Note: the PDK is modified. The flow below ran on IHP SG13G2 with a modified .lib file, in which the cells' delays, pin capacitances and power were randomly rescaled. The results are therefore not those of the original IHP SG13G2. The other PDK files (.lef, .gds, wire RC) are unchanged.

[src/rtl/adjust_ctrl_if.sv]
// Control bus between the adjust controller and a time-field counter.
// The controller owns the master side and drives the inc/dec/en pulses.
interface adjust_ctrl_if;
  logic tick;
  logic arm;
  logic btn_up;
  logic btn_dn;
  logic inc;
  logic dec;
  logic en;
  logic repeating;

  modport master (
    input  tick,
    input  arm,
    input  btn_up,
    input  btn_dn,
    output inc,
    output dec,
    output en,
    output repeating
  );

  modport slave (
    output tick,
    output arm,
    output btn_up,
    output btn_dn,
    input  inc,
    input  dec,
    input  en,
    input  repeating
  );
endinterface

[src/rtl/adjust_ctrl.sv]
// Turns debounced up/down button levels into single-cycle inc/dec/en pulses,
// with auto-repeat after a hold delay, paced by a prescaled tick strobe.
module adjust_ctrl #(
  parameter int CNT_BIT      = 16,
  parameter int HOLD_TICKS   = 500,
  parameter int REPEAT_TICKS = 100
) (
  input  logic          clk,
  input  logic          reset_n,
  adjust_ctrl_if.master bus
);

  typedef enum logic [1:0] {
    IDLE,
    HOLD,
    REPEAT
  } state_t;

  localparam logic [CNT_BIT-1:0] HOLD_LAST   = CNT_BIT'(HOLD_TICKS - 1);
  localparam logic [CNT_BIT-1:0] REPEAT_LAST = CNT_BIT'(REPEAT_TICKS - 1);

  logic [1:0]         up_sync;
  logic [1:0]         dn_sync;
  logic               up_s;
  logic               dn_s;
  state_t             state;
  logic [CNT_BIT-1:0] cnt;
  logic               dir;
  logic               held;
  logic               inc_q;
  logic               dec_q;
  logic               en_q;
  logic               rep_q;

  assign up_s = up_sync[1];
  assign dn_s = dn_sync[1];

  // Level of whichever button started the current press.
  assign held = dir ? up_s : dn_s;

  assign bus.inc       = inc_q;
  assign bus.dec       = dec_q;
  assign bus.en        = en_q;
  assign bus.repeating = rep_q;

  // Two-flop synchronizers for the asynchronous button levels.
  always_ff @(posedge clk or negedge reset_n) begin
    if (!reset_n) begin
      up_sync <= 2'b00;
      dn_sync <= 2'b00;
    end else begin
      up_sync <= {up_sync[0], bus.btn_up};
      dn_sync <= {dn_sync[0], bus.btn_dn};
    end
  end

  // Press / hold / repeat state machine with registered pulse outputs.
  always_ff @(posedge clk or negedge reset_n) begin
    if (!reset_n) begin
      state <= IDLE;
      cnt   <= '0;
      dir   <= 1'b0;
      inc_q <= 1'b0;
      dec_q <= 1'b0;
      en_q  <= 1'b0;
      rep_q <= 1'b0;
    end else begin
      inc_q <= 1'b0;
      dec_q <= 1'b0;
      en_q  <= 1'b0;
      case (state)
        IDLE: begin
          cnt   <= '0;
          rep_q <= 1'b0;
          if (bus.arm && up_s && !dn_s) begin
            inc_q <= 1'b1;
            en_q  <= 1'b1;
            dir   <= 1'b1;
            state <= HOLD;
          end else if (bus.arm && dn_s && !up_s) begin
            dec_q <= 1'b1;
            en_q  <= 1'b1;
            dir   <= 1'b0;
            state <= HOLD;
          end
        end
        HOLD: begin
          if (!bus.arm || !held) begin
            state <= IDLE;
            cnt   <= '0;
          end else if (bus.tick) begin
            if (cnt == HOLD_LAST) begin
              inc_q <= dir;
              dec_q <= ~dir;
              en_q  <= 1'b1;
              cnt   <= '0;
              rep_q <= 1'b1;
              state <= REPEAT;
            end else begin
              cnt <= cnt + 1'b1;
            end
          end
        end
        REPEAT: begin
          if (!bus.arm || !held) begin
            state <= IDLE;
            cnt   <= '0;
            rep_q <= 1'b0;
          end else if (bus.tick) begin
            if (cnt == REPEAT_LAST) begin
              inc_q <= dir;
              dec_q <= ~dir;
              en_q  <= 1'b1;
              cnt   <= '0;
            end else begin
              cnt <= cnt + 1'b1;
            end
          end
        end
        default: begin
          state <= IDLE;
          cnt   <= '0;
          rep_q <= 1'b0;
        end
      endcase
    end
  end

endmodule
[src/flat_wrapper.sv]
// flat-port wrapper written by rule: the top's interface ports become plain ports
module adjust_ctrl_flat 
#(
  parameter int CNT_BIT      = 16,
  parameter int HOLD_TICKS   = 500,
  parameter int REPEAT_TICKS = 100
)
  (clk, reset_n, bus_tick, bus_arm, bus_btn_up, bus_btn_dn, bus_inc, bus_dec, bus_en, bus_repeating);
  adjust_ctrl_if bus_i ();
  input  logic clk;
  input  logic reset_n;
  input wire logic [$bits(bus_i.tick)-1:0] bus_tick;
  input wire logic [$bits(bus_i.arm)-1:0] bus_arm;
  input wire logic [$bits(bus_i.btn_up)-1:0] bus_btn_up;
  input wire logic [$bits(bus_i.btn_dn)-1:0] bus_btn_dn;
  output wire logic [$bits(bus_i.inc)-1:0] bus_inc;
  output wire logic [$bits(bus_i.dec)-1:0] bus_dec;
  output wire logic [$bits(bus_i.en)-1:0] bus_en;
  output wire logic [$bits(bus_i.repeating)-1:0] bus_repeating;
  assign bus_i.tick = bus_tick;
  assign bus_i.arm = bus_arm;
  assign bus_i.btn_up = bus_btn_up;
  assign bus_i.btn_dn = bus_btn_dn;
  assign bus_inc = bus_i.inc;
  assign bus_dec = bus_i.dec;
  assign bus_en = bus_i.en;
  assign bus_repeating = bus_i.repeating;
  adjust_ctrl #(.CNT_BIT(CNT_BIT), .HOLD_TICKS(HOLD_TICKS), .REPEAT_TICKS(REPEAT_TICKS)) u_core (.clk(clk), .reset_n(reset_n), .bus(bus_i));
endmodule
[config.mk]
export PLATFORM = ihp-sg13g2
export DESIGN_NAME = adjust_ctrl_flat
export DESIGN_NICKNAME = d
export VERILOG_FILES = /design/src/rtl/adjust_ctrl_if.sv /design/src/rtl/adjust_ctrl.sv /design/src/flat_wrapper.sv
export SDC_FILE = /design/constraint.sdc
export NUM_CORES = 1
export LEC_CHECK = 0
export BUFFER_PORTS_ARGS = -buffer_cell sg13g2_buf_4
export CAP_MARGIN = 40
export CORE_AREA = 24 24 93 96
export DETAILED_ROUTE_END_ITERATION = 8
export DIE_AREA = 0 0 117 120
export LIB_FILES = /design/modified/sg13g2_stdcell_typ_1p20V_25C.lib
export PLACE_DENSITY = 0.78
export SYNTH_ARGS = -nofsm -noshare
export SYNTH_HDL_FRONTEND = slang
export SYNTH_SLANG_ARGS = --single-unit
export TNS_END_PERCENT = 10
[constraint.sdc]
create_clock -name clk -period 2.92 [get_ports clk]
set_clock_uncertainty 0.05 [all_clocks]
set_input_delay 0.584 -clock clk [delete_from_list [all_inputs] [get_ports clk]]
set_output_delay 0.584 -clock clk [all_outputs]
set_load 0.05 [all_outputs]
[ihp-sg13g2_excerpts/config.mk]
# Excerpt of ihp-sg13g2/config.mk
# A value set with ?= is a default, which the design's own settings replace.
export DONT_USE_CELLS += \
sg13g2_lgcp_1 \
sg13g2_sighold \
sg13g2_slgcp_1 \
sg13g2_dfrbp_2
export IO_PLACER_V ?= Metal2
export IO_PLACER_H ?= Metal3
export CORE_MARGIN ?= 17.5
export PLACE_DENSITY ?= 0.65
export MIN_ROUTING_LAYER    ?= Metal2
export MAX_ROUTING_LAYER    ?= Metal5
[ihp-sg13g2_excerpts/tech.lef]
# Excerpt of ihp-sg13g2/lef/sg13g2_tech.lef
LAYER Metal2
  TYPE ROUTING ;
  DIRECTION VERTICAL ;
  PITCH 0.48 ;
  WIDTH 0.20 ;
END Metal2
LAYER Metal3
  TYPE ROUTING ;
  DIRECTION HORIZONTAL ;
  PITCH 0.42 ;
  WIDTH 0.20 ;
END Metal3
LAYER Metal4
  TYPE ROUTING ;
  DIRECTION VERTICAL ;
  PITCH 0.48 ;
  WIDTH 0.20 ;
END Metal4
LAYER Metal5
  TYPE ROUTING ;
  DIRECTION HORIZONTAL ;
  PITCH 0.42 ;
  WIDTH 0.20 ;
END Metal5
# Excerpt of ihp-sg13g2/lef/sg13g2_stdcell.lef
SITE CoreSite
  CLASS CORE ;
  SIZE 0.48 BY 3.78 ;
END CoreSite
[ihp-sg13g2_excerpts/setRC.tcl]
# Excerpt of ihp-sg13g2/setRC.tcl
# Resistance in kohm and capacitance in pF, per um of wire. Final timing uses extracted values instead.
set_layer_rc -layer Metal2 -resistance 2.53519E-03 -capacitance 1.69121E-04
set_layer_rc -layer Metal3 -resistance 1.54329E-03 -capacitance 1.82832E-04
set_layer_rc -layer Metal4 -resistance 6.31424E-04 -capacitance 1.66454E-04
set_layer_rc -layer Metal5 -resistance 6.84051E-04 -capacitance 8.57431E-05
set_wire_rc -signal -resistance 2.07259E-03 -capacitance 1.73072E-04
set_wire_rc -clock -resistance 2.48603E-03 -capacitance 1.44812E-04
[ihp-sg13g2_excerpts/modified/cells.lib]
/* Modified .lib (not the original IHP SG13G2 values) */
/* An excerpt, not the whole library; the values are the modified ones that the flow read. Cells:
   for some kinds of gate, the type with the most total area after synthesis of the first run. Some
   cells of the worst setup path after layout of the first run are included. Delay tables are given
   for some arcs of that path, cut to the rows and columns near its slews and loads. Where several
   tables fit an arc's edges, the slowest sets its delay; tables that set no delay on this path are
   left out. The other tables are samples, cut to their first index points. Other cells, attributes
   and tables are omitted. */
/* /design/modified/sg13g2_stdcell_typ_1p20V_25C.lib (modified) */
library (sg13g2_stdcell_typ_1p20V_25C) {
  delay_model : table_lookup;
  capacitive_load_unit (1,pf);
  leakage_power_unit : "1pW";
  time_unit : "1ns";
  voltage_unit : "1V";
  input_threshold_pct_fall : 50;
  input_threshold_pct_rise : 50;
  nom_voltage : 1.2;
  output_threshold_pct_fall : 50;
  output_threshold_pct_rise : 50;
  slew_lower_threshold_pct_fall : 20;
  slew_lower_threshold_pct_rise : 20;
  slew_upper_threshold_pct_fall : 80;
  slew_upper_threshold_pct_rise : 80;
  power_lut_template (POWER_7x7ds1) {
    variable_1 : input_transition_time;
    variable_2 : total_output_net_capacitance;
  }
  lu_table_template (TIMING_DELAY_7x7ds1) {
    variable_1 : input_net_transition;
    variable_2 : total_output_net_capacitance;
  }
  power_lut_template (passive_POWER_7x1ds1) {
    variable_1 : input_transition_time;
  }
  cell (sg13g2_a21o_1) {
    area : 12.7008;
    cell_leakage_power : 129.803;
    pin (X) {
      direction : "output";
      function : "((A1*A2)+B1)";
      max_capacitance : 0.3;
    }
    pin (A1) {
      direction : "input";
      capacitance : 0.00391332;
    }
    pin (A2) {
      direction : "input";
      capacitance : 0.00404257;
    }
    pin (B1) {
      direction : "input";
      capacitance : 0.00378955;
    }
  }
  cell (sg13g2_a22oi_1) {
    area : 10.8486;
    pin (Y) {
      direction : "output";
      function : "!((A1*A2)+(B1*B2))";
      max_capacitance : 0.3;
      timing () {
        related_pin : "A2";
        timing_sense : negative_unate;
        timing_type : combinational;
        when : "(A1 * B1)";
        cell_fall (TIMING_DELAY_7x7ds1) {
          index_1 ("0.0966, 0.174, 0.3294");
          index_2 ("0.001, 0.0234");
          values ( \
            "0.133571, 0.307163", \
            "0.168486, 0.362685", \
            "0.218377, 0.454502" \
          );
        }
      }
    }
    pin (A1) {
      direction : "input";
      capacitance : 0.0044692;
    }
    pin (A2) {
      direction : "input";
      capacitance : 0.00445779;
    }
    pin (B1) {
      direction : "input";
      capacitance : 0.00437453;
    }
    pin (B2) {
      direction : "input";
      capacitance : 0.00434216;
    }
  }
  cell (sg13g2_and3_1) {
    area : 12.7008;
    cell_leakage_power : 149.595;
    pin (X) {
      direction : "output";
      function : "(A*B*C)";
      max_capacitance : 0.3;
      timing () {
        related_pin : "A";
        timing_sense : positive_unate;
        timing_type : combinational;
        cell_rise (TIMING_DELAY_7x7ds1) {
          index_1 ("0.0186, 0.0966");
          index_2 ("0.001, 0.0234");
          values ( \
            "0.0943954, 0.173783", \
            "0.127785, 0.207709" \
          );
        }
      }
    }
    pin (A) {
      direction : "input";
      capacitance : 0.00332179;
    }
    pin (B) {
      direction : "input";
      capacitance : 0.00329388;
    }
    pin (C) {
      direction : "input";
      capacitance : 0.00330445;
    }
  }
  cell (sg13g2_buf_8) {
    area : 23.5872;
    cell_leakage_power : 422.541;
    pin (X) {
      direction : "output";
      function : "A";
      max_capacitance : 2.4;
      timing () {
        related_pin : "A";
        timing_sense : positive_unate;
        timing_type : combinational;
        cell_rise (TIMING_DELAY_7x7ds1) {
          index_1 ("0.0186, 0.0966");
          index_2 ("0.001, 0.1872, 0.312");
          values ( \
            "0.0977732, 0.225244, 0.302011", \
            "0.163937, 0.293466, 0.369973" \
          );
        }
      }
    }
    pin (A) {
      direction : "input";
      capacitance : 0.00865144;
    }
  }
  cell (sg13g2_dfrbpq_1) {
    area : 48.9888;
    cell_leakage_power : 408.413;
    pin (Q) {
      direction : "output";
      function : "IQ";
      max_capacitance : 0.3;
      timing () {
        related_pin : "CLK";
        timing_sense : non_unate;
        timing_type : rising_edge;
        cell_rise (TIMING_DELAY_7x7ds1) {
          index_1 ("0.0186, 0.0966, 0.174");
          index_2 ("0.039, 0.0648");
          values ( \
            "0.328441, 0.41756", \
            "0.375886, 0.464561", \
            "0.407552, 0.496213" \
          );
        }
      }
    }
    pin (CLK) {
      direction : "input";
      capacitance : 0.00271429;
      internal_power () {
        rise_power (passive_POWER_7x1ds1) {
          index_1 ("0.0186, 0.0966, 0.174");
          values ( \
            "0.0146922, 0.0141785, 0.0142136" \
          );
        }
      }
    }
    pin (D) {
      direction : "input";
      capacitance : 0.00139123;
    }
    pin (RESET_B) {
      direction : "input";
      capacitance : 0.00498493;
    }
    ff (IQ,IQN) {
      clear : "RESET_B'";
      clocked_on : "CLK";
      next_state : "D";
    }
  }
  cell (sg13g2_inv_1) {
    area : 5.4432;
    cell_leakage_power : 58.593;
    pin (Y) {
      direction : "output";
      function : "!(A)";
      max_capacitance : 0.3;
      timing () {
        related_pin : "A";
        timing_sense : negative_unate;
        timing_type : combinational;
        cell_rise (TIMING_DELAY_7x7ds1) {
          index_1 ("0.0186, 0.0966");
          index_2 ("0.001, 0.0234");
          values ( \
            "0.0359882, 0.14857", \
            "0.0697084, 0.222913" \
          );
        }
      }
    }
    pin (A) {
      direction : "input";
      capacitance : 0.0031542;
    }
  }
  cell (sg13g2_mux2_2) {
    area : 19.9584;
    cell_leakage_power : 337.128;
    pin (X) {
      direction : "output";
      function : "(!S*A0)+(S*A1)";
      max_capacitance : 0.6;
      timing () {
        related_pin : "A0";
        timing_sense : positive_unate;
        timing_type : combinational;
        cell_rise (TIMING_DELAY_7x7ds1) {
          index_1 ("0.0186, 0.0966, 0.174");
          index_2 ("0.001, 0.0468, 0.078");
          values ( \
            "0.16112, 0.300294, 0.379433", \
            "0.228563, 0.368538, 0.447547", \
            "0.277559, 0.420473, 0.499457" \
          );
        }
      }
    }
    pin (A0) {
      direction : "input";
      capacitance : 0.00382547;
    }
    pin (A1) {
      direction : "input";
      capacitance : 0.00396787;
    }
    pin (S) {
      direction : "input";
      capacitance : 0.00695821;
    }
  }
  cell (sg13g2_nand2_1) {
    area : 7.2576;
    cell_leakage_power : 99.1196;
    pin (Y) {
      direction : "output";
      function : "!(A*B)";
      max_capacitance : 0.3;
      internal_power () {
        related_pin : "B";
        rise_power (POWER_7x7ds1) {
          index_1 ("0.0186, 0.0966, 0.174");
          index_2 ("0.001, 0.0234, 0.039");
          values ( \
            "0.0017647, 0.00189817, 0.00187584", \
            "0.00162669, 0.00177502, 0.00177972", \
            "0.00173194, 0.00171923, 0.0017528" \
          );
        }
      }
    }
    pin (A) {
      direction : "input";
      capacitance : 0.00369399;
    }
    pin (B) {
      direction : "input";
      capacitance : 0.00381199;
    }
  }
  cell (sg13g2_nand3b_1) {
    area : 12.7008;
    pin (Y) {
      direction : "output";
      function : "!(!A_N*B*C)";
      max_capacitance : 0.3;
      timing () {
        related_pin : "C";
        timing_sense : negative_unate;
        timing_type : combinational;
        cell_fall (TIMING_DELAY_7x7ds1) {
          index_1 ("0.174, 0.3294");
          index_2 ("0.001, 0.0234, 0.039");
          values ( \
            "0.168185, 0.417496, 0.574139", \
            "0.206666, 0.491494, 0.65703" \
          );
        }
      }
    }
    pin (A_N) {
      direction : "input";
      capacitance : 0.00284488;
    }
    pin (B) {
      direction : "input";
      capacitance : 0.00380556;
    }
    pin (C) {
      direction : "input";
      capacitance : 0.003827;
    }
  }
  cell (sg13g2_nor2_1) {
    area : 7.2576;
    cell_leakage_power : 62.1926;
    pin (Y) {
      direction : "output";
      function : "!(A+B)";
      max_capacitance : 0.3;
      internal_power () {
        related_pin : "B";
        rise_power (POWER_7x7ds1) {
          index_1 ("0.0186, 0.0966, 0.174");
          index_2 ("0.001, 0.0234, 0.039");
          values ( \
            "0.00244761, 0.00290542, 0.00290816", \
            "0.00235621, 0.00262787, 0.00266679", \
            "0.00252505, 0.00260363, 0.0026245" \
          );
        }
      }
    }
    pin (A) {
      direction : "input";
      capacitance : 0.00395288;
    }
    pin (B) {
      direction : "input";
      capacitance : 0.00379478;
    }
  }
  cell (sg13g2_nor4_2) {
    area : 21.7728;
    pin (Y) {
      direction : "output";
      function : "!(A+B+C+D)";
      max_capacitance : 0.6;
      timing () {
        related_pin : "C";
        timing_sense : negative_unate;
        timing_type : combinational;
        cell_rise (TIMING_DELAY_7x7ds1) {
          index_1 ("0.174, 0.3294");
          index_2 ("0.001, 0.0468");
          values ( \
            "0.21366, 0.679575", \
            "0.250868, 0.759794" \
          );
        }
      }
    }
    pin (A) {
      direction : "input";
      capacitance : 0.00748654;
    }
    pin (B) {
      direction : "input";
      capacitance : 0.00743231;
    }
    pin (C) {
      direction : "input";
      capacitance : 0.00737368;
    }
    pin (D) {
      direction : "input";
      capacitance : 0.00719416;
    }
  }
  cell (sg13g2_o21ai_1) {
    area : 9.072;
    cell_leakage_power : 70.9184;
    pin (Y) {
      direction : "output";
      function : "!((A1+A2)*B1)";
      max_capacitance : 0.3;
      timing () {
        related_pin : "A1";
        timing_sense : negative_unate;
        timing_type : combinational;
        cell_rise (TIMING_DELAY_7x7ds1) {
          index_1 ("0.0186, 0.0966");
          index_2 ("0.001, 0.0234");
          values ( \
            "0.107615, 0.360039", \
            "0.153511, 0.412212" \
          );
        }
      }
    }
    pin (A1) {
      direction : "input";
      capacitance : 0.00407958;
    }
    pin (A2) {
      direction : "input";
      capacitance : 0.00404213;
    }
    pin (B1) {
      direction : "input";
      capacitance : 0.00388365;
    }
  }
  cell (sg13g2_or3_1) {
    area : 12.7008;
    cell_leakage_power : 82.9076;
    pin (X) {
      direction : "output";
      function : "(A+B+C)";
      max_capacitance : 0.3;
      timing () {
        related_pin : "A";
        timing_sense : positive_unate;
        timing_type : combinational;
        cell_rise (TIMING_DELAY_7x7ds1) {
          index_1 ("0.0186, 0.0966");
          index_2 ("0.001, 0.0234");
          values ( \
            "0.0936068, 0.191686", \
            "0.152891, 0.251542" \
          );
        }
      }
    }
    pin (A) {
      direction : "input";
      capacitance : 0.00313902;
    }
    pin (B) {
      direction : "input";
      capacitance : 0.00305843;
    }
    pin (C) {
      direction : "input";
      capacitance : 0.00290773;
    }
  }
  cell (sg13g2_xor2_1) {
    area : 14.5152;
    cell_leakage_power : 136.765;
    pin (X) {
      direction : "output";
      function : "(A^B)";
      max_capacitance : 0.3;
      timing () {
        related_pin : "A";
        timing_sense : non_unate;
        timing_type : combinational;
        cell_rise (TIMING_DELAY_7x7ds1) {
          index_1 ("0.0186, 0.0966");
          index_2 ("0.001, 0.0234");
          values ( \
            "0.087502, 0.284094", \
            "0.130136, 0.333413" \
          );
        }
      }
    }
    pin (A) {
      direction : "input";
      capacitance : 0.00861791;
    }
    pin (B) {
      direction : "input";
      capacitance : 0.00770341;
    }
  }
}
The following results are with the modified .lib, not the original.
# The excerpt's cells in the synthesized netlist of the first run
# synth_cells_by_type
cell,count,total_area_um2
dfrbpq_1,27,1322.7
nand2_1,14,101.6
nor2_1,14,101.6
xor2_1,7,101.6
buf_8,4,94.3
a21o_1,7,88.9
o21ai_1,7,63.5
a22oi_1,5,54.2
and3_1,4,50.8
nand3b_1,4,50.8
inv_1,8,43.5
nor4_2,2,43.5
or3_1,3,38.1
mux2_2,1,20.0
types not in the excerpt (17),45,493.5
all cells,152,2668.8

# Worst setup path after layout of the first run, arc by arc
# Loads are pin plus wire capacitance. Wire resistance can move a delay away from a plain table lookup.
# layout_path_start
path_kind,reg-to-reg
launch_clk_at_ns,0.3889
# layout_arcs
cell,arc,edge_in_out,wire_delay_in_ns,input_transition_ns,fanout,output_load_pF,cell_delay_ns
dfrbpq_1,CLK->Q,rise->rise,0.0000,0.1203,8,0.0417,0.3941
nand3b_1,C->Y,rise->fall,0.0011,0.2155,1,0.0080,0.2594
nor4_2,C->Y,fall->rise,0.0000,0.1764,6,0.0330,0.5394
a21o_2,A2->X,rise->rise,0.0006,0.5362,5,0.0265,0.4667
a22oi_1,A2->Y,rise->fall,0.0002,0.1320,1,0.0082,0.2083
a21o_1,B1->X,fall->fall,0.0001,0.1801,1,0.0024,0.2579
# layout_path_end
arrival_ns,2.5167
required_time_ns,3.1376
slack_ns,0.6209

The following results are with the modified .lib, not the original.
==> results of run 1 <==
-- registers in the layout, summed over array words and instances, names as in the netlist --
register / flops
u_core.state: 2
u_core.bus.inc: 1
u_core.bus.dec: 1
u_core.bus.repeating: 1
u_core.bus.en: 1
u_core.cnt: 16
u_core.up_sync: 2
u_core.dn_sync: 2
u_core.dir: 1
-- metal layers --
metal,part of all wire (%),routed length (um),vias up
Metal2,51,1900,474
Metal1,-,-,578
Metal3,45,1680,26
Metal5,0,0,-
Metal4,3.2,118,0
-- power by group through the flow --
stage | combinational (mW) | clock [mW] | sequential, mW
2_1_floorplan | 0.0227 | 0 | 0.693
4_1_cts | 0.0411 | 0.123 | 0.669
6_report | 0.0407 | 0.118 | 0.670
3_5_place_dp | 0.0410 | 0 | 0.690
5_1_grt | 0.0446 | 0.135 | 0.671
3_3_place_gp | 0.0398 | 0 | 0.690
-- synthesized netlist by cell type (all sizes together), types with 4 or more instances --
master,n
dfrbpq,27
nand2,14
nor2,14
a21o,8
buf,8
inv,8
nand4,8
o21ai,7
xor2,7
nand3,6
a22oi,5
and2,5
and3,4
nand3b,4
or3,4
xnor2,4
-- cell usage in the layout, fill, tap and decap left out --
cell type	n
dfrbpq_1	27
nand2_1	14
nor2_1	14
buf_4	9
inv_1	8
nand4_1	8
o21ai_1	7
a21o_1	7
xor2_1	7
buf_2	7
nand3_1	6
buf_1	6
a22oi_1	5
and2_1	5
and3_1	4
nand3b_1	4
xnor2_1	4
nor2b_1	3
and4_2	3
nor3_1	3
or3_1	3
a21oi_1	3
nor4_2	2
nor4_1	1
mux2_2	1
or2_1	1
or4_1	1
a21o_2	1
or3_2	1
a221oi_1	1
-- final cells by class --
type	count	area [um^2]
inverter	8	43.5
multi-input combinational	109	1170
sequential	27	1320
clock buffer	6	54.4
fill	247	1900
timing repair buffer	16	183
-- worst max-delay path by stage --
stage / from / endpoint / slack (ps)
floorplan: bus_tick / u_core.cnt[13]$_DFFE_PN0P_ / 710
global placement: bus_arm / u_core.cnt[6]$_DFFE_PN0P_ / 570
detailed placement: bus_arm / u_core.cnt[6]$_DFFE_PN0P_ / 560
CTS: u_core.cnt[5]$_DFFE_PN0P_ / u_core.cnt[8]$_DFFE_PN0P_ / 620
global route: u_core.cnt[0]$_DFFE_PN0P_ / u_core.bus.dec$_DFF_PN0_ / 390
finish: u_core.cnt[5]$_DFFE_PN0P_ / u_core.cnt[8]$_DFFE_PN0P_ / 620
-- cell families (layout without fill, tap and decap cells) --
| kind of cell | Yosys count | after routing |
|---|---|---|
| xor+xnor | 11 | 11 |
| compound gates | 24 | 24 |
| simple gates | 73 | 73 |
| buf+inv | 16 | 30 |
| flops | 27 | 27 |
| mux | 1 | 1 |
-- through the flow --
stage | worst slack (ps) | instance area, um^2
floorplan | 714 | 2670
global placement | 575 | 2720
detailed placement | 557 | 2720
CTS | 616 | 2770
global route | 388 | 2770
finish | 621 | 2770
-- worst register-to-register path, stage by stage, from the launching register on --
cell and delay (ps):
dfrbpq_1 390, nand3b_1 260, nor4_2 540, a21o_2 470
a22oi_1 210, a21o_1 260
==> impl_summary.log, run 1 <==
INFO  metric outcome = completed
INFO  metric use_metal3 = 6.51%
INFO  metric maximum_number_of_pins_on_one_net_before_global_route_repair = 9
INFO  metric cell_count_after_synthesis = 152
INFO  metric hold-path-cell-count = 0
INFO  metric timing.final.hold_violations = 0
INFO  metric row_count = 18
INFO  metric routed_via_density = 6.49
INFO  metric rrSetupSlack = 620 ps
INFO  metric routed_len_inst = 22.3 um
INFO  metric dominantRegCellSynth = dfrbpq_1
INFO  metric utilization = 59.4%
INFO  metric timing.rr.start = u_core.cnt[5]$_DFFE_PN0P_
INFO  metric ys_ff_latch = 27
INFO  metric clk_latency = 400 ps
INFO  metric critical_path.cell_chain = nand3b_1, nor4_2, a21o_2, a22oi_1, a21o_1
INFO  metric period_share = 78.7%
INFO  metric xor_xnor_portion_of_the_synthesized_cell_area = 5.98%
INFO  metric post-route-min-period = 2300 ps
INFO  metric floorplan.die.width = 117 um
INFO  metric fin_nets = 173
INFO  metric quantity_of_gates_resized_following_cts = 0
INFO  metric io_buffer_count = 9
INFO  metric totalWireLength = 3.70 mm
INFO  metric drv_fanout = 0
INFO  metric drc = 0
INFO  metric combinational_family_with_the_most_area_after_synthesis = simple AND/OR/NAND/NOR gates
INFO  metric timing.critical_path.arrival = 2520 ps
INFO  metric worst_r2r_endpoint = u_core.cnt[8]$_DFFE_PN0P_
INFO  metric critical_path_peak_fanout = 8
INFO  metric worst_hold_path_ep = u_core.dn_sync[1]$_DFF_PN0_
INFO  metric timing.hold.worst.class = flop to flop
INFO  metric crit_type = flop to flop
INFO  metric floorplan.initialDensity = 57.1%
INFO  metric cpMaxStageDelayCell = nor4_2
INFO  metric metal2_usage = 9.86%
INFO  metric floorplan.die_area = 14000 um^2
INFO  metric timing.hold.worst.start = u_core.dn_sync[0]$_DFF_PN0_
INFO  metric critPathLaunchType = flop
INFO  metric worst_tran_pin_value = 580 ps
INFO  metric synth.area.top_cells = dfrbpq_1, nand2_1, nor2_1
INFO  metric drtIter0Drc = 58
INFO  metric detailedPlacementHpwl = 2.88 mm
INFO  metric filler_free_cell_count_of_the_finished_design = 166
INFO  metric syn_area_per_cell = 17.6 um^2
INFO  metric worstPathBufferInverterCount = 0
INFO  metric internal_power = 0.729 mW
INFO  metric reported_leakage_power = 97.1 nW
INFO  metric netSwitchingFraction = 11.9%
INFO  metric ctsHoldBuffers = 0
INFO  metric rsz0062_at_grt = no
INFO  metric via_count = 1078
INFO  metric die_height = 120 um
INFO  metric clk_path_buf_depth = 2
INFO  metric number_of_post_cts_setup_repair_buffers = 0
INFO  metric synth_warnings = 1
INFO  metric cp.depth = 5
INFO  metric grt_pass1_vias = 1146
INFO  metric layout-drive-gt1-share = 14.5%
INFO  metric synth.top_cell.area_share = 49.6%
INFO  metric cts.root.buffer_cell = buf_2
INFO  metric report.power.total = 0.828 mW
INFO  metric synth.yosys.seq_area_share = 49.6%
INFO  metric totalNegativeSetupSlack = 0 ps
INFO  metric rr_worst_depth = 5
INFO  metric post_synth_instance_area = 2670 um^2
INFO  metric diodes = 0
INFO  metric firstDrtPassIters = 4
INFO  metric numPlacedInstances = 160
INFO  metric end_kind = flop
INFO  metric post_synth_and_or_nand_nor_area_fraction = 27.2%
INFO  metric cts_inserted_buffers = 5
INFO  metric combPwrFrac = 4.9%
INFO  metric gp_weighted_congestion = 0.469
INFO  metric number_of_top_level_design_ports = 10
INFO  metric gr-usage-all-layers = 3.99%
INFO  metric post-synth-top-area-cell = dfrbpq_1
INFO  metric antenna_left = 0
INFO  metric clk_pin_slew = 120 ps
INFO  metric cts_tree = built
INFO  metric gr-total-overflow = 0
INFO  metric timing.final.setup_violations = 0
INFO  metric clock_tree.htree_level_count = 2
INFO  metric placeableCoreArea = 4670 um^2
INFO  metric fmax = 435 MHz
INFO  metric area.growth.synth_to_final = 3.87%
INFO  metric floorplan.tapcells = 0
INFO  metric p_sw = 0.0987 mW
INFO  metric worst_hold_slack = 216 ps
INFO  metric antenna_found_initial = 0
INFO  metric peakVddDrop = 1.48 mV
INFO  metric p_per_area = 299 nW/um^2
INFO  metric grt_pass1_wl = 6.24 mm
INFO  metric synth_compound_area_share = 9.85%
INFO  metric crit_required = 3140 ps
INFO  metric p_seq_share = 80.9%
INFO  metric grt_most_used_layer = Metal2
INFO  metric critPathMaxStageDelay = 540 ps
INFO  metric finalMaxSlewViolations = 0
INFO  metric timing.critical_path.max_delay_family = compound AO/OA/AOI/OAI gates
INFO  metric power_frac_clock = 14.2%
INFO  metric yosys-mux-area-fraction = 0.748%
INFO  metric postSynthNetCount = 158
INFO  metric groute.layer.metal4.usage = 0%
INFO  metric drv.max_cap_violation_count = 0
INFO  metric clock-sinks = 27
INFO  metric synth_cell_type_count = 31
INFO  metric max-slew-margin-rel = 76.9%
Note: power is estimated with default switching activity, not from simulation.
==> inputs of run 2 (changes only) <==
==> constraint.sdc (replaced) <==
create_clock -name clk -period 2.14 [get_ports clk]
set_clock_uncertainty 0.05 [all_clocks]
set_input_delay 0.428 -clock clk [delete_from_list [all_inputs] [get_ports clk]]
set_output_delay 0.428 -clock clk [all_outputs]
set_load 0.05 [all_outputs]
The following results are with the modified .lib, not the original.
==> impl_summary.log, run 2 (same netlist as run 1, synthesis figures left out) <==
INFO  metric outcome = completed
INFO  metric timing.final.setup_violations = 0
INFO  metric cpMaxStageDelayCell = a21o_2
INFO  metric diodes = 0
INFO  metric area.growth.synth_to_final = 11.6%
INFO  metric maximum_number_of_pins_on_one_net_before_global_route_repair = 9
INFO  metric gp_weighted_congestion = 0.469
INFO  metric worst_r2r_endpoint = u_core.cnt[4]$_DFFE_PN0P_
INFO  metric io_buffer_count = 9
INFO  metric fin_nets = 197
INFO  metric max_flop_register = u_core.cnt
INFO  metric clock_tree.htree_level_count = 2
INFO  metric timing.critical_path.max_delay_family = compound AO/OA/AOI/OAI gates
INFO  metric grt_pass1_wl = 6.64 mm
INFO  metric clk_latency = 410 ps
INFO  metric die_height = 120 um
INFO  metric reported_leakage_power = 91.4 nW
INFO  metric netSwitchingFraction = 12.4%
INFO  metric totalWireLength = 4.13 mm
INFO  metric routed_via_density = 6.27
INFO  metric wl_metal2 = 2.14 mm
INFO  metric fmax = 470 MHz
INFO  metric max_reg_flops = 16
INFO  metric detailedPlacementHpwl = 3.18 mm
INFO  metric most_common_library_cell_in_the_layout_ignoring_fill_and_taps = buf_1
INFO  metric drtIter0Drc = 92
INFO  metric row_count = 18
INFO  metric metal4WireLength = 84 um
INFO  metric timing.hold.worst.start = bus_btn_dn
INFO  metric clock-sinks = 27
INFO  metric floorplan.tapcells = 0
INFO  metric rsz0062_at_grt = yes
INFO  metric finalMaxSlewViolations = 0
INFO  metric dpl_cell_area = 2870 um^2
INFO  metric internal_power = 0.999 mW
INFO  metric cts_inserted_buffers = 5
INFO  metric timing.rr.start = u_core.cnt[14]$_DFFE_PN0P_
INFO  metric critPathMaxStageDelay = 450 ps
INFO  metric end_kind = flop
INFO  metric peakVddDrop = 4.96 mV
INFO  metric period_share = 99.5%
INFO  metric worst_tran_pin_value = 462 ps
INFO  metric cp.depth = 5
INFO  metric layout_common_cells = buf_1, dfrbpq_1, nand2_1, nor2_1, buf_4
INFO  metric filler_free_cell_count_of_the_finished_design = 190
INFO  metric drv.max_cap_violation_count = 0
INFO  metric p_seq_share = 80.2%
INFO  metric hold-path-cell-count = 1
INFO  metric via_count = 1191
INFO  metric cts_tree = built
INFO  metric drc = 0
INFO  metric firstDrtPassIters = 4
INFO  metric placeableCoreArea = 4670 um^2
INFO  metric grt_pass1_vias = 1162
INFO  metric worstPathBufferInverterCount = 0
INFO  metric antenna_left = 0
INFO  metric antenna_found_initial = 0
INFO  metric p_per_area = 383 nW/um^2
INFO  metric timing.critical_path.arrival = 2350 ps
INFO  metric clk_path_buf_depth = 2
INFO  metric rrSetupSlack = 10 ps
INFO  metric layout-drive-gt1-share = 16.8%
INFO  metric floorplan.die_area = 14000 um^2
INFO  metric critPathLaunchType = flop
INFO  metric post-route-min-period = 2130 ps
INFO  metric combPwrFrac = 5.4%
INFO  metric cts.root.buffer_cell = buf_2
INFO  metric floorplan.initialDensity = 57.1%
INFO  metric crit_type = flop to flop
INFO  metric critical_path.cell_chain = or4_1, nor4_2, a21o_2, a22oi_1, a21o_1
INFO  metric worst_hold_slack = 92.0 ps
INFO  metric timing.hold.worst.class = primary input to flop
INFO  metric power_frac_clock = 14.5%
INFO  metric drv_fanout = 0
INFO  metric crit_required = 2360 ps
INFO  metric worst_hold_path_ep = u_core.dn_sync[0]$_DFF_PN0_
INFO  metric gr-total-overflow = 0
INFO  metric numPlacedInstances = 179
INFO  metric routed_len_inst = 21.7 um
INFO  metric metal3_wirelength_from_detailed_routing = 1.91 mm
INFO  metric utilization = 63.8%
INFO  metric max-slew-margin-rel = 81.6%
INFO  metric p_sw = 0.141 mW
INFO  metric gr-usage-all-layers = 4.24%
INFO  metric floorplan.die.width = 117 um
INFO  metric postLayoutCellArea = 2980 um^2
INFO  metric rr_worst_depth = 5
INFO  metric number_of_top_level_design_ports = 10
INFO  metric timing.final.hold_violations = 0
INFO  metric clk_pin_slew = 130 ps
INFO  metric critical_path_peak_fanout = 5
-- run 2: what timing repair did --
item	4_1_cts	5_1_grt
endpoints found under the setup margin	0	11
setup buffers	0	6
resized for setup	0	8
hold buffers	0	0
-- run 2: area by class of cell --
class	count	area (um^2)
fill	229	1690
sequential	27	1330
multi-input combinational	109	1180
timing repair buffer	40	374
clock buffer	6	54.4
inverter	8	43.5
-- run 2: power groups by stage --
| stage | Sequential, mW | Clock (mW) | Combinational (mW) |
|---|---|---|---|
| after floorplan | 0.945 | 0 | 0.0309 |
| after global placement | 0.940 | 0 | 0.0592 |
| after detailed placement | 0.941 | 0 | 0.0608 |
| after CTS | 0.913 | 0.168 | 0.0611 |
| after global routing | 0.915 | 0.187 | 0.0667 |
| final | 0.914 | 0.165 | 0.0612 |
-- run 2: worst max path at each step --
stage,from,to
floorplan,bus_tick,u_core.cnt[13]$_DFFE_PN0P_
global placement,u_core.cnt[2]$_DFFE_PN0P_,u_core.bus.inc$_DFF_PN0_
detailed placement,u_core.cnt[2]$_DFFE_PN0P_,u_core.cnt[4]$_DFFE_PN0P_
CTS,u_core.cnt[2]$_DFFE_PN0P_,u_core.cnt[4]$_DFFE_PN0P_
global route,u_core.cnt[2]$_DFFE_PN0P_,u_core.bus.dec$_DFF_PN0_
finish,u_core.cnt[14]$_DFFE_PN0P_,u_core.cnt[4]$_DFFE_PN0P_
-- run 2: metrics by stage --
step	total power [mW]	setup slack, ps	TNS, ps
floorplan	0.976	89.8	0
global placement	1.00	52.7	0
detailed placement	1.00	49.6	0
CTS	1.14	6.76	0
global route	1.17	-91.0	-463
finish	1.14	11.1	0
-- run 2: metal layers --
metal / track usage [%] / part of all wire (%) / up-vias
Metal4: 0 / 2.0 / 0
Metal3: 7.04 / 46 / 25
Metal2: 10.3 / 52 / 538
Metal5: 0 / 0 / -
Metal1: - / - / 628
==> inputs of run 3 (changes only) <==
--- a/config.mk
+++ b/config.mk
@@ -6,12 +6,12 @@
 export NUM_CORES = 1
 export LEC_CHECK = 0
 export BUFFER_PORTS_ARGS = -buffer_cell sg13g2_buf_4
-export CAP_MARGIN = 40
-export CORE_AREA = 24 24 93 96
+export CAP_MARGIN = 20
+export CORE_AREA = 24 24 92 95
 export DETAILED_ROUTE_END_ITERATION = 8
-export DIE_AREA = 0 0 117 120
+export DIE_AREA = 0 0 116 119
 export LIB_FILES = /design/modified/sg13g2_stdcell_typ_1p20V_25C.lib
-export PLACE_DENSITY = 0.78
+export PLACE_DENSITY = 0.8
 export SYNTH_ARGS = -nofsm -noshare
 export SYNTH_HDL_FRONTEND = slang
 export SYNTH_SLANG_ARGS = --single-unit
==> constraint.sdc (replaced) <==
create_clock -name clk -period 2.6 [get_ports clk]
set_clock_uncertainty 0.05 [all_clocks]
set_input_delay 0.52 -clock clk [delete_from_list [all_inputs] [get_ports clk]]
set_output_delay 0.52 -clock clk [all_outputs]
set_load 0.05 [all_outputs]
The following results are with the modified .lib, not the original.
==> impl_summary.log, run 3 (same netlist as run 1, synthesis figures left out) <==
INFO  metric grt_pass1_vias = 1138
INFO  metric die_height = 119 um
INFO  metric crit_type = flop to flop
INFO  metric io_buffer_count = 9
INFO  metric drv_fanout = 0
INFO  metric rsz0062_at_grt = no
INFO  metric post-route-worst-setup-slack = 203 ps
INFO  metric clock_tree.htree_level_count = 2
INFO  metric detailedPlacementHpwl = 3.03 mm
INFO  metric routed_via_density = 6.76
INFO  metric grt_pass1_wl = 6.65 mm
INFO  metric reported_leakage_power = 91.6 nW
INFO  metric use_metal3 = 6.43%
INFO  metric area.growth.synth_to_final = 5.17%
INFO  metric post-route-min-period = 2400 ps
INFO  metric critPathLaunchType = flop
INFO  metric floorplan.initialDensity = 58.0%
INFO  metric totalNegativeSetupSlack = 0 ps
INFO  metric filler_free_cell_count_of_the_finished_design = 171
INFO  metric timing.final.setup_violations = 0
INFO  metric gr-total-overflow = 0
INFO  metric groute.layer.metal4.usage = 0.103%
INFO  metric drv.max_cap_violation_count = 0
INFO  metric number_of_top_level_design_ports = 10
INFO  metric clk_path_buf_depth = 2
INFO  metric most_common_library_cell_in_the_layout_ignoring_fill_and_taps = dfrbpq_1
INFO  metric floorplan.tapcells = 0
INFO  metric antenna_left = 0
INFO  metric period_share = 92.2%
INFO  metric report.power.total = 0.935 mW
INFO  metric cts.root.buffer_cell = buf_2
INFO  metric detailedPlace.worstSlack = 247 ps
INFO  metric floorplan.die_area = 13800 um^2
INFO  metric maximum_number_of_pins_on_one_net_before_global_route_repair = 9
INFO  metric metal2_usage = 11.3%
INFO  metric drtIter0Drc = 68
INFO  metric floorplan.die.width = 116 um
INFO  metric max-slew-margin-rel = 73.7%
INFO  metric numPlacedInstances = 162
INFO  metric via_count = 1156
INFO  metric ctsHoldBuffers = 0
INFO  metric fmax = 417 MHz
INFO  metric clk_pin_slew = 130 ps
INFO  metric outcome = completed
INFO  metric clk_latency = 420 ps
INFO  metric crit_required = 2760 ps
INFO  metric finalMaxSlewViolations = 0
INFO  metric cts_tree = built
INFO  metric max_reg_flops = 16
INFO  metric antenna_found_initial = 0
INFO  metric fin_nets = 178
INFO  metric diodes = 0
INFO  metric gp_weighted_congestion = 0.470
INFO  metric gr-usage-all-layers = 4.30%
INFO  metric cts_inserted_buffers = 5
INFO  metric totalWireLength = 4.05 mm
INFO  metric peakVddDrop = 1.98 mV
INFO  metric critical_path_peak_fanout = 7
INFO  metric timing.hold.worst.class = primary input to flop
INFO  metric end_kind = flop
INFO  metric clock-sinks = 27
INFO  metric layout_common_cells = dfrbpq_1, nand2_1, nor2_1, buf_1, buf_4
INFO  metric placeableCoreArea = 4600 um^2
INFO  metric timing.critical_path.arrival = 2550 ps
INFO  metric timing.final.hold_violations = 0
INFO  metric firstDrtPassIters = 4
INFO  metric layout-drive-gt1-share = 13.5%
INFO  metric worst_tran_pin_value = 660 ps
INFO  metric max_flop_register = u_core.cnt
INFO  metric row_count = 18
INFO  metric grt_most_used_layer = Metal2
INFO  metric routed_len_inst = 23.7 um
INFO  metric p_per_area = 333 nW/um^2
INFO  metric drc = 0
-- run 3: final timing paths --
kind / from / end / slack, ps / cells after the start
setup reg to reg: u_core.cnt[0]$_DFFE_PN0P_ / u_core.bus.inc$_DFF_PN0_ / 200 / 5
max in group asynchronous: reset_n / u_core.bus.dec$_DFF_PN0_ / 1600 / 2
setup / recovery: u_core.cnt[0]$_DFFE_PN0P_ / u_core.bus.inc$_DFF_PN0_ / 200 / 5
hold / removal: bus_btn_up / u_core.up_sync[0]$_DFF_PN0_ / 200 / 1
min in group asynchronous: reset_n / u_core.cnt[7]$_DFFE_PN0P_ / 350 / 1
hold reg to reg: u_core.up_sync[0]$_DFF_PN0_ / u_core.up_sync[1]$_DFF_PN0_ / 220 / 0
-- run 3: stage by stage --
step	hold WS (ps)	instance area [um^2]	util, %
after global placement	180	2730	59.3
after detailed placement	180	2730	59.3
after floorplan	179	2670	-
final	200	2810	61.0
after CTS	180	2790	60.5
after global routing	125	2810	61.0
-- run 3: area by class of cell --
| cell class | count | area (um^2) |
|---|---|---|
| fillers | 247 | 1800 |
| flip-flops and latches | 27 | 1320 |
| multi-input cells | 109 | 1170 |
| repair buffers | 21 | 218 |
| clock buffers | 6 | 54.4 |
| inverters | 8 | 43.5 |
-- run 3: where the power goes --
| part | internal [mW] | switching [mW] | total [mW] |
|---|---|---|---|
| Combinational | 0.0199 | 0.0265 | 0.0463 |
| Clock | 0.0540 | 0.0830 | 0.137 |
| Sequential | 0.745 | 0.00638 | 0.752 |
| Total | 0.819 | 0.116 | 0.935 |
-- run 3: worst max-delay path: stages (launching register included) --
cell and delay, ps:
dfrbpq_1 400, nand3b_1 390, nor4_2 420, a22oi_1 270, nand3b_1 390, o21ai_1 290
-- run 3: timing repair --
| item | in CTS | in global routing |
|---|---|---|
| resized for setup | 0 | 0 |
| endpoints found under the hold margin | 0 | 0 |
| setup endpoints to repair | 0 | 2 |
| setup buffers | 0 | 3 |
-- run 3: per-layer routing --
layer / share of wire, % / wire length, um / vias to the layer above
Metal1: - / - / 594
Metal2: 52 / 2120 / 525
Metal3: 43 / 1750 / 37
Metal4: 4.5 / 181 / 0
Metal5: 0 / 0 / -
